File: config.mk
export PLATFORM = ihp-sg13g2
export DESIGN_NAME = i2c_pwm_regs
export DESIGN_NICKNAME = d
export VERILOG_FILES = /design/src/rtl/i2c_pwm_regs.sv
export SDC_FILE = /design/constraint.sdc
export NUM_CORES = 1
export LEC_CHECK = 0
export BUFFER_PORTS_ARGS = -buffer_cell sg13g2_buf_2
export CAP_MARGIN = 20
export CORE_MARGIN = 17
export CORE_UTILIZATION = 57
export DETAILED_ROUTE_END_ITERATION = 10
export PLACE_DENSITY_LB_ADDON = 0.12
export SETUP_SLACK_MARGIN = 0.05
export SLEW_MARGIN = 20
export SYNTH_ARGS = -nofsm -noshare
export SYNTH_HDL_FRONTEND = slang
export SYNTH_SLANG_ARGS = --single-unit
File: constraint.sdc
create_clock -name clk -period 3 [get_ports clk]
set_input_delay 0.6 -clock clk [delete_from_list [all_inputs] [get_ports clk]]
set_output_delay 0.6 -clock clk [all_outputs]
set_load 0.02 [all_outputs]
File: src/rtl/i2c_pwm_regs.sv
// rtl/i2c_pwm_regs.sv - I2C target register file holding the LED PWM duty values
module i2c_pwm_regs #(
   parameter logic [6:0] ADDR = 7'h42,
   parameter int         NCH  = 8,
   parameter int         PW   = $clog2(NCH)
) (
   input  logic             clk,
   input  logic             rst,
   input  logic             scl_i,
   input  logic             sda_i,
   output logic             sda_oe,
   output logic [8*NCH-1:0] duty,
   output logic             wr_strobe,
   output logic [PW-1:0]    wr_index,
   output logic             busy
);

   typedef enum logic [3:0] {
      S_IDLE, S_ADDR, S_ADDR_ACK, S_PTR, S_PTR_ACK,
      S_WDATA, S_WDATA_ACK, S_RDATA, S_RDATA_ACK, S_IGNORE
   } state_t;

   localparam logic [8:0] NCH_W = 9'(NCH);

   logic [1:0]    scl_sync, sda_sync;
   logic [2:0]    scl_hist, sda_hist;
   logic          scl_f, sda_f, scl_d, sda_d;
   logic          scl_rise, scl_fall, start_det, stop_det;

   state_t        state_q, state_n;
   logic [7:0]    shift_q, shift_n;
   logic [3:0]    cnt_q, cnt_n;
   logic [PW-1:0] ptr_q, ptr_n;
   logic          rd_q, rd_n;
   logic          oe_n, busy_n, wr_n;
   logic [7:0]    byte_in;
   logic [7:0]    regs [NCH];

   function automatic logic maj3(input logic [2:0] v);
      return (v[0] & v[1]) | (v[0] & v[2]) | (v[1] & v[2]);
   endfunction

   // Synchronise and majority-filter the bus lines; idle bus is high
   always_ff @(posedge clk or posedge rst) begin
      if (rst) begin
         scl_sync <= 2'b11;
         sda_sync <= 2'b11;
         scl_hist <= 3'b111;
         sda_hist <= 3'b111;
         scl_f    <= 1'b1;
         sda_f    <= 1'b1;
         scl_d    <= 1'b1;
         sda_d    <= 1'b1;
      end else begin
         scl_sync <= {scl_sync[0], scl_i};
         sda_sync <= {sda_sync[0], sda_i};
         scl_hist <= {scl_hist[1:0], scl_sync[1]};
         sda_hist <= {sda_hist[1:0], sda_sync[1]};
         scl_f    <= maj3(scl_hist);
         sda_f    <= maj3(sda_hist);
         scl_d    <= scl_f;
         sda_d    <= sda_f;
      end
   end

   assign scl_rise  = scl_f & ~scl_d;
   assign scl_fall  = ~scl_f & scl_d;
   assign start_det = scl_f & scl_d & sda_d & ~sda_f;
   assign stop_det  = scl_f & scl_d & ~sda_d & sda_f;
   assign byte_in   = {shift_q[6:0], sda_f};

   // Protocol state and datapath registers
   always_ff @(posedge clk or posedge rst) begin
      if (rst) begin
         state_q   <= S_IDLE;
         shift_q   <= 8'h00;
         cnt_q     <= 4'd0;
         ptr_q     <= '0;
         rd_q      <= 1'b0;
         sda_oe    <= 1'b0;
         busy      <= 1'b0;
         wr_strobe <= 1'b0;
         wr_index  <= '0;
      end else begin
         state_q   <= state_n;
         shift_q   <= shift_n;
         cnt_q     <= cnt_n;
         ptr_q     <= ptr_n;
         rd_q      <= rd_n;
         sda_oe    <= oe_n;
         busy      <= busy_n;
         wr_strobe <= wr_n;
         if (wr_n) wr_index <= ptr_q;
      end
   end

   // Duty registers, written on the 8th rise of a data byte
   always_ff @(posedge clk or posedge rst) begin
      if (rst) begin
         for (int k = 0; k < NCH; k++) regs[k] <= 8'h00;
      end else if (wr_n) begin
         regs[ptr_q] <= byte_in;
      end
   end

   // Next state; START/STOP override everything so aborted bytes leave no trace
   always_comb begin
      state_n = state_q;
      shift_n = shift_q;
      cnt_n   = cnt_q;
      ptr_n   = ptr_q;
      rd_n    = rd_q;
      oe_n    = sda_oe;
      busy_n  = busy;
      wr_n    = 1'b0;
      if (stop_det) begin
         state_n = S_IDLE;
         oe_n    = 1'b0;
         busy_n  = 1'b0;
      end else if (start_det) begin
         state_n = S_ADDR;
         cnt_n   = 4'd0;
         oe_n    = 1'b0;
         busy_n  = 1'b1;
      end else begin
         case (state_q)
            S_IDLE: ;
            S_ADDR: if (scl_rise) begin
               shift_n = byte_in;
               cnt_n   = cnt_q + 4'd1;
               if (cnt_q == 4'd7) begin
                  cnt_n   = 4'd0;
                  rd_n    = sda_f;
                  state_n = (shift_q[6:0] == ADDR) ? S_ADDR_ACK : S_IGNORE;
               end
            end
            // cnt 0: waiting for the fall that opens the ACK slot; cnt 1: ACK driven
            S_ADDR_ACK, S_PTR_ACK, S_WDATA_ACK: if (scl_fall) begin
               if (cnt_q == 4'd0) begin
                  oe_n  = 1'b1;
                  cnt_n = 4'd1;
               end else begin
                  oe_n  = 1'b0;
                  cnt_n = 4'd0;
                  if (state_q == S_ADDR_ACK && rd_q) begin
                     state_n = S_RDATA;
                     shift_n = regs[ptr_q];
                     oe_n    = ~regs[ptr_q][7];
                  end else if (state_q == S_ADDR_ACK) begin
                     state_n = S_PTR;
                  end else begin
                     state_n = S_WDATA;
                  end
               end
            end
            S_PTR: if (scl_rise) begin
               shift_n = byte_in;
               cnt_n   = cnt_q + 4'd1;
               if (cnt_q == 4'd7) begin
                  cnt_n = 4'd0;
                  if ({1'b0, byte_in} < NCH_W) begin
                     ptr_n   = byte_in[PW-1:0];
                     state_n = S_PTR_ACK;
                  end else begin
                     state_n = S_IGNORE;
                  end
               end
            end
            S_WDATA: if (scl_rise) begin
               shift_n = byte_in;
               cnt_n   = cnt_q + 4'd1;
               if (cnt_q == 4'd7) begin
                  cnt_n   = 4'd0;
                  wr_n    = 1'b1;
                  ptr_n   = ptr_q + 1'b1;
                  state_n = S_WDATA_ACK;
               end
            end
            // cnt counts bits whose SCL rise has been seen
            S_RDATA: begin
               if (scl_rise) begin
                  cnt_n = cnt_q + 4'd1;
                  if (cnt_q == 4'd7) ptr_n = ptr_q + 1'b1;
               end else if (scl_fall && cnt_q != 4'd0) begin
                  if (cnt_q == 4'd8) begin
                     oe_n    = 1'b0;
                     cnt_n   = 4'd0;
                     state_n = S_RDATA_ACK;
                  end else begin
                     shift_n = {shift_q[6:0], 1'b0};
                     oe_n    = ~shift_q[6];
                  end
               end
            end
            S_RDATA_ACK: begin
               if (scl_rise) begin
                  if (sda_f) state_n = S_IGNORE;
                  else       cnt_n   = 4'd1;
               end else if (scl_fall && cnt_q == 4'd1) begin
                  state_n = S_RDATA;
                  cnt_n   = 4'd0;
                  shift_n = regs[ptr_q];
                  oe_n    = ~regs[ptr_q][7];
               end
            end
            S_IGNORE: oe_n = 1'b0;
            default: begin
               state_n = S_IDLE;
               oe_n    = 1'b0;
            end
         endcase
      end
   end

   for (genvar k = 0; k < NCH; k++) begin : g_duty
      assign duty[8*k +: 8] = regs[k];
   end

endmodule

## After elaboration in Yosys (flattened, before gate mapping)

Index checks and enable logic that the tools add are counted.
W data, S select, Z words.

| storage, ports and cells | value |
|---|---|
| bits in writable memories | 0 |
| memories kept | 0 |
| bits in latches | 0 |
| flip-flop bits (word level) | 103 |
| bits of input ports | 4 |
| memory bits (read-only) | 0 |

| operators by class | value |
|---|---|
| magnitude comparators | 3 |
| div/mod/pow operators | 0 |
| eq/ne operators | 50 |
| multiplexer cells | 73 |
| bitwise logic cells | 26 |
| reductions and logical operators | 22 |
| add/subtract/negate cells | 2 |
| shifts and indexed selects | 0 |
| multiply operators | 0 |

Operators with widths:

| cell | count |
|---|---|
| $mux W4 | 28 |
| $ne A4 B4 Y1 const B | 17 |
| $bwmux W64 | 1 |
| $mux W7 | 9 |
| $pmux W4 S7 | 1 |
| $pmux W7 S4 | 1 |
| $bmux W8 S3 | 1 |
| $demux W8 S3 | 1 |
| $mux W8 | 3 |
| $ne A2 B2 Y1 const B | 11 |
| $mux W3 | 7 |
| $eq A4 B3 Y1 const B | 5 |
| $mux W1 | 18 |
| $pmux W4 S4 | 1 |
| $reduce_and A8 Y1 | 2 |
| $reduce_and A14 Y1 | 1 |
| $and A1 B1 Y1 | 13 |
| $eq A4 B4 Y1 const B | 3 |
| $reduce_and A12 Y1 | 1 |
| $ne A5 B5 Y1 const B | 2 |
| $ne A3 B1 Y1 const B | 3 |
| $eq A4 B1 Y1 const B | 2 |
| $eq A4 B2 Y1 const B | 2 |
| $logic_not A4 Y1 | 2 |
| other kinds (22) | 41 |

## Depth between registers and ports, before layout

Gate-level depths: netlist of run 1.

| depth | value |
|---|---|
| depth in word-level cells | 11 |
| mapped depth | 11 |

## Worst setup path after synthesis of run 1

Ideal clock, no wire load.

| path | value |
|---|---|
| path kind | reg2reg |
| start point | register state_q[3] |
| end point | register regs (netlist bit duty[10]) |
| path slack | 1.708 ns |
| data arrival time | 1.170 ns |
| stages on the path, launching flop included | 10 |
| path buffers | 4 |
| library setup time | 0.122 ns |
| path through | dfrbpq_1 buf_8 nand2b_1 buf_4 nor4_2 nand2_1 buf_4 nor4_2 buf_2 mux2_1 |

| on the way | value |
|---|---|
| cells in the longest elaborated chain, start to end | 4 |

RTL lines:

| element | RTL line | RTL |
|---|---|---|
| start: declaration | 30 | `state_t state_q, state_n;` |
| start signal: assignment | 85 | `state_q <= state_n;` |
| $eq A4 B3 Y1 | 126 | `case (state_q)` |
| $mux W1 | 126 |  |
| $mux W1 | 120 | `end else if (start_det) begin` |
| $mux W1 | 116 | `if (stop_det) begin` |
| end signal: indexed assignment | 102 | `regs[ptr_q] <= byte_in;` |
| end: declaration | 37 | `logic [7:0] regs [NCH];` |

No other way between the ends.
A chain may end at the register's enable or synchronous reset.

## Worst setup path after layout of run 1

| path | value |
|---|---|
| start point | register state_q[0] |
| end point | register regs (netlist bit duty[9]) |

Same word-level chain as after synthesis.

==> reports/qor.csv, run 1 <==
metric,value,unit
cp.arrival,2350,ps
clockRootBuffer,buf_4,
synth_xor_area_share,0.155,%
clock_path_buffers,2,
yosys_register_bits,103,
seq_area_frac_synth,54.0,%
route.detailed.drc,0,
drv_fanout,1,
grt_first_pass_wirelength,27100,um
mostFrequentLayoutCell,dfrbpq_1,
clk_pin_slew,40,ps
power_leakage,419,nW
cts_setup_buffers,0,
worstPathMaxFanout,8,
drt_iter0_drc,207,
synth_compound_area_share,8.51,%
final_antenna_net_count,0,
worst_ep_required_time,3220,ps
fin_skew,3.56,ps
core.rowCount,33,
maxSlewHeadroom,70.5,%
r2r-start,state_q[0]$_DFFE_PP0P_,
worst_path_max_delay_cell,nor4_2,
clk_latency,340,ps
reg2regPathDepth,6,
wl,17500,um
violations,fanout limit,
n_antenna_cell,0,
final_cell_mix,"dfrbpq_1 (103), buf_2 (73), mux2_1 (66)",
synthCells,456,
rsz0062_at_grt,no,
clkPwrFrac,22.1,%
critPathTopFamily,simple AND/OR/NAND/NOR gates,
crit_path_end,duty[9]$_DFFE_PP0P_,
start_util,58.6,%
syn_to_final_growth,10.8,%
critPathMaxStageDelay,600,ps
end_kind,register,
synth.distinct_cells,31,
critPathLaunchType,register,
nNetsFinal,557,
tritoncts,built,
multi_input_area,0.00380,mm2
hold_viol_final,0,
synth_mux_area_share,18.5,%
critical_path.cell_chain,nand2b_1 > nor4_2 > nand2_1 > buf_1 > nor4_2 > mux2_1,
internal_power,2.63,mW
dp.final_hpwl,13300,um
finalCritPeriodShare,71.2,%
final_area,0.0103,mm2
die_w,162,um
dr.pass1.iters,4,
synth_top_cell_area_share,54.0,%
critical_path.most_common_cell,nor4_2,
ys_warn_count,1,
combPwrFrac,17.9,%
total_power,3.37,mW
vdd_drop_max,3490,uV
min_period,2140,ps
rrSetupSlack,860,ps
die_h,162,um
tap_cells,0,
p_per_area,326,mW/mm2
hold_class,register to register,
cts_sinks,103,
grt.total_usage,9.14,%
fmax,468,MHz
crit_type,register to register,
seqPwrFrac,60.0,%
synth_area_per_cell,20.5,um2
drive_gt1_share,17.3,%
numPortBuffers,73,
startpoint,state_q[0]$_DFFE_PP0P_,
wire_per_inst,31.3,um
power_switching,0.744,mW
regArea,0.00505,mm2
worst-path-stages,6,
path_buf_inv,1,
dpl_cell_area,0.00990,mm2
grt_max_degree,17,
switching_share,22.1,%
coreArea,0.0159,mm2
nFillCells,737,
worst_slew_pin_slew,741,ps
maxSlewViolCount,0,
htree_levels,4,
drv_cap,0,
cts_hold_buf,0,
tns,0,ps
place_congestion,0.528,
synth_top_cell_by_area,dfrbpq_1,
place_inst,534,
setup_viol_count_final,0,
status,finished with violations,
synth_nets,460,
via_per_inst,6.63,
synth_area,0.00934,mm2
cts_inserted_buffers,17,
r2r-end,duty[9]$_DFFE_PP0P_,
post_cts_resized,0,
synth_comb_area_leader,multiplexers,
synth-simple-area-share,13.5,%
antenna_found_initial,0,
dieArea,0.0262,mm2
grt_pass1_vias,3949,
num_vias,3713,
final_cells,560,
synthTopCellsByArea,"dfrbpq_1 (54%), mux2_1 (13%), mux4_1 (5.7%), o21ai_1 (3.8%), nand2_1 (3.1%)",
grt_overflow,0,
hold_slack,196,ps
io_pins,74,
power by group through the flow:
stage | registers [mW] | clock network (mW) | logic (mW)
4_1_cts | 2.02 | 0.760 | 0.598
6_report | 2.02 | 0.746 | 0.603
5_1_grt | 2.03 | 0.806 | 0.665
3_3_place_gp | 2.04 | 0 | 0.587
2_1_floorplan | 2.02 | 0 | 0.535
3_5_place_dp | 2.04 | 0 | 0.596
layer usage:
metal | vias to the layer above | wire length, um | global-route usage (%)
Metal5 | - | 16 | 0
Metal4 | 2 | 384 | 0.139
Metal3 | 74 | 7940 | 15.0
Metal2 | 1733 | 9200 | 22.3
Metal1 | 1904 | - | -
synthesized netlist by cell type:
library cell	count
buf_1	16
buf_8	2
inv_8	1
and2_1	14
a21oi_1	28
or4_1	1
nand2b_1	11
xor2_1	1
a21o_1	5
nand4_1	5
or2_1	7
nand2_1	40
a221oi_1	4
nor4_2	4
nand3_1	9
nand2b_2	1
dfrbpq_1	103
mux2_1	66
nand3b_1	2
nor2b_1	7
buf_2	12
buf_4	11
and3_1	4
nor4_1	4
nor3_1	9
nor2_1	22
o21ai_1	39
mux4_1	14
inv_1	7
a22oi_1	6
inv_2	1
worst reg2reg max path, stage by stage, from the launching register on:
cell and delay [ps]:
dfrbpq_1 230, nand2b_1 230, nor4_2 220, nand2_1 240, buf_1 210, nor4_2 600, mux2_1 290
cells by family after synthesis:
group	Yosys count
XOR/XNOR	1
buffers and inverters	50
AND/OR/NAND/NOR	140
AO/OA/AOI/OAI	82
multiplexers	80
flip-flops	103
area by class of cell:
cell class / count / area share (%)
Multi-Input combinational cell: 303 / 36.7
Timing Repair Buffer: 119 / 9.63
Inverter: 9 / 0.614
Clock buffer: 17 / 3.79
Clock inverter: 9 / 0.474
Sequential cell: 103 / 48.8
worst min path at each step:
| stage | start | end | cells past startpoint |
|---|---|---|---|
| 6_report | sda_sync[0]$_DFF_PP1_ | sda_sync[1]$_DFF_PP1_ | 0 |
| 4_1_cts | sda_sync[0]$_DFF_PP1_ | sda_sync[1]$_DFF_PP1_ | 0 |
| 3_3_place_gp | scl_sync[1]$_DFF_PP1_ | scl_hist[0]$_DFF_PP1_ | 0 |
| 5_1_grt | scl_sync[1]$_DFF_PP1_ | scl_hist[0]$_DFF_PP1_ | 0 |
| 3_5_place_dp | scl_sync[1]$_DFF_PP1_ | scl_hist[0]$_DFF_PP1_ | 0 |
| 2_1_floorplan | scl_sync[1]$_DFF_PP1_ | scl_hist[0]$_DFF_PP1_ | 0 |
sequential cells by signal, summed over array words and instances (netlist names), 2 cells and up:
register  flops
ptr_q         3
sda_sync      2
shift_q       7
duty         64
state_q       4
wr_index      3
scl_sync      2
cnt_q         4
sda_hist      3
scl_hist      3
per-stage QoR:
step | setup slack [ps] | utilization, %
2_1_floorplan | 420 | -
3_3_place_gp | 974 | 62.2
3_5_place_dp | 903 | 62.2
4_1_cts | 887 | 64.9
5_1_grt | 679 | 64.9
6_report | 863 | 64.9
No activity file was read; power rests on OpenSTA's default activity.
==> run 2, diff against run 1 <==
Settings changed: ABC_AREA set to 1.
Clock period 3 ns to 2.2 ns, I/O delays scaled along.
==> reports/qor.csv, run 2 <==
metric,value,unit
clock_path_buffers,2,
grt.total_usage,10.1,%
drive_gt1_share,16.8,%
syn_to_final_growth,13.6,%
htree_levels,4,
tritoncts,built,
dr.pass1.iters,4,
cts_hold_buf,0,
drv_cap,0,
setup_viol_count_final,0,
antenna_found_initial,0,
drt_iter0_drc,238,
grt_pass1_vias,4547,
maxSlewHeadroom,89.9,%
worst_ep_required_time,2410,ps
worst_slew_pin_slew,253,ps
synth_top_cell_area_share,54.9,%
crit_path_end,duty[47]$_DFFE_PP0P_,
wl,18900,um
worst_path_max_delay_cell,dfrbpq_1,
final_cells,734,
critical_path.most_common_cell,nand2_2,
min_period,1540,ps
route.detailed.drc,0,
num_vias,4483,
r2r-end,duty[47]$_DFFE_PP0P_,
dieArea,0.0259,mm2
final_cell_mix,"nand2_1 (136), dfrbpq_1 (103), o21ai_1 (98)",
largest_reg_flops,64,
final_antenna_net_count,0,
grt_first_pass_wirelength,30200,um
rrSetupSlack,660,ps
synth_top_cell_by_area,dfrbpq_1,
multi_input_area,0.00359,mm2
grt_max_degree,17,
die_h,161,um
finalCritPeriodShare,69.9,%
path_buf_inv,3,
critPathTopFamily,simple AND/OR/NAND/NOR gates,
post_cts_resized,0,
critPathMaxStageDelay,230,ps
yosys_register_bits,103,
core.rowCount,33,
violations,fanout limit,
r2r-start,cnt_q[0]$_DFFE_PP0P_,
mostFrequentLayoutCell,nand2_1,
synth_nets,608,
synth_area,0.00920,mm2
maxSlewViolCount,0,
place_inst,708,
synth_area_per_cell,15.2,um2
via_per_inst,6.11,
clk_pin_slew,40,ps
worst-path-stages,11,
nNetsFinal,731,
worstPathMaxFanout,8,
n_antenna_cell,0,
synthTopCellsByArea,"dfrbpq_1 (55%), nand2_1 (11%), o21ai_1 (9.7%), nor2_1 (4.7%), inv_1 (2.9%)",
cp.arrival,1750,ps
numPortBuffers,73,
tap_cells,0,
start_util,58.2,%
ys_warn_count,1,
rsz0062_at_grt,no,
clockRootBuffer,buf_4,
critPathLaunchType,register,
coreArea,0.0158,mm2
seq_area_frac_synth,54.9,%
place_congestion,0.513,
vdd_drop_max,11600,uV
die_w,161,um
synth_common_cells,"nand2_1 (136), dfrbpq_1 (103), o21ai_1 (98)",
tns,0,ps
regArea,0.00505,mm2
dp.final_hpwl,14800,um
synthFlopType,dfrbpq_1,
fin_skew,3.05,ps
reg2regPathDepth,11,
clk_latency,330,ps
yosysMostFrequentCell,nand2_1,
grt_overflow,0,
end_kind,register,
status,finished with violations,
hold_class,register to register,
hold_viol_final,0,
synthCells,604,
synth.distinct_cells,25,
cts_inserted_buffers,17,
startpoint,cnt_q[0]$_DFFE_PP0P_,
hold_depth,0,
p_per_area,478,mW/mm2
nFillCells,778,
io_pins,74,
critical_path.cell_chain,nand2_2 > nor3_2 > inv_2 > nor2_2 > nand2_2 > nor2_2 > nand2_2 > buf_1 > buf_1 > nand2_1 > o21ai_1,
total_power,5.00,mW
drv_fanout,1,
fmax,650,MHz
cts_setup_buffers,0,
wire_per_inst,25.7,um
cts_sinks,103,
power_leakage,391,nW
crit_type,register to register,
## run 2: changes by cell type in the layout (fill, tap and decap cells not counted), moves of 9 or more
| cell | previous run | this run |
|---|---|---|
| nand2_1 | 40 | 136 |
| nand2_2 | 0 | 13 |
| a22oi_1 | 6 | 17 |
| nor2_2 | 0 | 10 |
| nor2_1 | 22 | 59 |
| mux2_1 | 66 | 0 |
| nand3_1 | 9 | 21 |
| o21ai_1 | 39 | 98 |
| mux4_1 | 14 | 0 |
| and2_1 | 14 | 5 |
| inv_1 | 16 | 57 |
## run 2: power by group
part / total, mW / switching (mW) / internal [mW]
logic: 1.16 / 0.812 / 0.351
registers: 2.81 / 0.0855 / 2.72
clock network: 1.03 / 0.464 / 0.561
## run 2: worst register-to-register path, stage delays in order, from the launching register on
cell	delay, ps
dfrbpq_1	230
nand2_2	90
nor3_2	100
inv_2	60
nor2_2	90
nand2_2	180
nor2_2	150
nand2_2	70
buf_1	140
buf_1	160
nand2_1	70
o21ai_1	60
## run 2: area by class of cell
class | count | area share, %
Sequential cell | 103 | 48.3
Timing Repair Buffer | 126 | 10.0
Clock inverter | 9 | 0.469
Inverter | 56 | 3.06
Multi-Input combinational cell | 423 | 34.4
Clock buffer | 17 | 3.75
## run 2: worst min-delay path by stage
stage                                from               endpoint
floorplan           scl_sync[1]$_DFF_PP1_  scl_hist[0]$_DFF_PP1_
global placement    scl_sync[1]$_DFF_PP1_  scl_hist[0]$_DFF_PP1_
detailed placement  scl_sync[1]$_DFF_PP1_  scl_hist[0]$_DFF_PP1_
CTS                                 scl_i  scl_sync[0]$_DFF_PP1_
global route                        sda_i  sda_sync[0]$_DFF_PP1_
finish              scl_sync[1]$_DFF_PP1_  scl_hist[0]$_DFF_PP1_
## run 2: cells by family after synthesis
family                    share of synthesized area (%)
DFF                                                54.9
and+or+nand+nor                                    23.9
AOI/OAI and AO/OA                                  15.0
buffers and inverters                              6.08
xor gates and xnor gates                          0.158
## run 2: stage by stage
| step | hold slack, ps | cell area [um2] | util, % | setup WS [ps] |
|---|---|---|---|---|
| after global routing | 167 | 10400 | 66.1 | 515 |
| final | 193 | 10400 | 66.1 | 663 |
| after floorplan | 184 | 9200 | - | 651 |
| after CTS | 187 | 10400 | 66.1 | 677 |
| after detailed placement | 184 | 10000 | 63.3 | 720 |
| after global placement | 184 | 10000 | 63.3 | 783 |
## run 2: routing by layer
layer   GRT usage (%)  vias to the layer above  wire [um]
Metal5              0                        -         16
Metal4         0.0174                        2        832
Metal3           16.8                      128       8890
Metal2           24.5                     2046       9160
Metal1              -                     2307          -
==> run 3, diff against run 2 <==
Settings changed: ABC_AREA 1 to 0.
Clock period 2.2 ns to 1.61 ns, I/O delays scaled along.
==> reports/qor.csv, run 3 (synthesis gave the netlist of run 1 again) <==
metric,value,unit
nNetsFinal,591,
antenna_found_initial,0,
dp_slack,105,ps
worst_ep_required_time,1830,ps
final_antenna_net_count,0,
finalCritPeriodShare,91.0,%
grt_overflow,0,
core.rowCount,33,
violations,fanout limit,
n_antenna_cell,0,
utilization,67.0,%
start_util,58.6,%
worst_slew_pin_slew,312,ps
clock_path_buffers,2,
dp.final_hpwl,13900,um
setup_slack,145,ps
htree_levels,4,
multi_input_area,0.00381,mm2
largest_reg_flops,64,
maxSlewViolCount,0,
cts_hold_buf,0,
crit_type,register to register,
die_h,162,um
die_w,162,um
route.detailed.drc,0,
fmax,683,MHz
tritoncts,built,
dr.pass1.iters,4,
cts_inserted_buffers,17,
setup_viol_count_final,0,
num_vias,3897,
hold_depth,2,
io_pins,74,
final_area,0.0107,mm2
grt_util_metal2,23.0,%
cp.arrival,1680,ps
syn_to_final_growth,14.2,%
wire_per_inst,30.4,um
critPathMaxStageDelay,210,ps
drive_gt1_share,20.0,%
vdd_drop_max,6500,uV
r2r-end,state_q[2]$_DFFE_PP0P_,
nFillCells,775,
grt_max_degree,17,
rsz0062_at_grt,no,
numPortBuffers,73,
drv_cap,0,
dieArea,0.0262,mm2
drt_iter0_drc,367,
critical_path.cell_chain,buf_2 > or2_1 > or2_1 > o21ai_1 > a221oi_1 > buf_2 > a21oi_2 > mux2_1,
wl,18100,um
coreArea,0.0159,mm2
min_period,1460,ps
hold_viol_final,0,
r2r-start,state_q[0]$_DFFE_PP0P_,
mostFrequentLayoutCell,dfrbpq_1,
regArea,0.00505,mm2
hold_end,sda_sync[0]$_DFF_PP1_,
clockRootBuffer,buf_4,
maxSlewHeadroom,87.5,%
tap_cells,0,
end_kind,register,
grt.total_usage,9.48,%
via_per_inst,6.56,
place_congestion,0.529,
clk_pin_slew,40,ps
grt_pass1_vias,4124,
hold_class,input port to register,
metal4_usage,0.209,%
worst_path_max_delay_cell,dfrbpq_1,
rrSetupSlack,150,ps
critPathLaunchType,register,
fin_skew,5.30,ps
status,finished with violations,
dpl_cell_area,0.0102,mm2
power_leakage,390,nW
drv_fanout,1,
globalRoutemetal3Util,15.5,%
busiest_layer,Metal2,
reg2regPathDepth,8,
worstHoldStart,sda_i,
grt_first_pass_wirelength,28200,um
cts_sinks,103,
clk_latency,340,ps
tns,0,ps
final_cell_mix,"dfrbpq_1 (103), buf_2 (88), mux2_1 (66)",
worstPathMaxFanout,8,
p_per_area,597,mW/mm2
[run 3: what timing repair did]
| action | 4_1_cts | 5_1_grt |
|---|---|---|
| resized for setup | 0 | 9 |
| setup buffers | 0 | 1 |
| endpoints found under the setup margin | 0 | 29 |
[run 3: area by class of cell]
type | count | share of cell area, %
Clock buffer | 17 | 3.67
Clock inverter | 9 | 0.459
Inverter | 9 | 0.612
Multi-Input combinational cell | 303 | 35.8
Sequential cell | 103 | 47.3
Timing Repair Buffer | 153 | 12.2
[run 3: layer usage]
layer	up-vias	routed length, um
Metal1	1979	-
Metal2	1809	9240
Metal3	109	8090
Metal4	0	758
Metal5	-	0
[run 3: power by group]
group	switching (mW)	total [mW]	internal [mW]
Clock	0.621	1.39	0.767
Combinational	0.688	1.21	0.524
Sequential	0.116	3.77	3.65
Total	1.43	6.37	4.94
[run 3: worst max-delay path: cells and delay by family, from the launching register on]
| kind | cells | cell delay, ps |
|---|---|---|
| muxes | 1 | 180 |
| AOI/OAI and AO/OA | 3 | 410 |
| and+or+nand+nor | 2 | 300 |
| buffers and inverters | 2 | 240 |
| DFF | 1 | 210 |
[run 3: through the flow]
stage | instances | hold slack, ps | total power [mW]
floorplan | 456 | 184 | 4.74
global placement | 566 | 186 | 4.92
detailed placement | 567 | 187 | 4.95
CTS | 593 | 76.4 | 6.33
global route | 594 | 55.7 | 6.60
finish | 594 | 89.1 | 6.37
[run 3: how the worst max path moves through the flow]
stage	from	endpoint	slack [ps]
after floorplan	rst	busy$_DFFE_PP0P_	180
after global placement	state_q[0]$_DFFE_PP0P_	state_q[1]$_DFFE_PP0P_	120
after detailed placement	state_q[0]$_DFFE_PP0P_	state_q[0]$_DFFE_PP0P_	100
after CTS	state_q[0]$_DFFE_PP0P_	state_q[0]$_DFFE_PP0P_	70
after global routing	cnt_q[0]$_DFFE_PP0P_	duty[14]$_DFFE_PP0P_	50
final	state_q[0]$_DFFE_PP0P_	state_q[2]$_DFFE_PP0P_	150
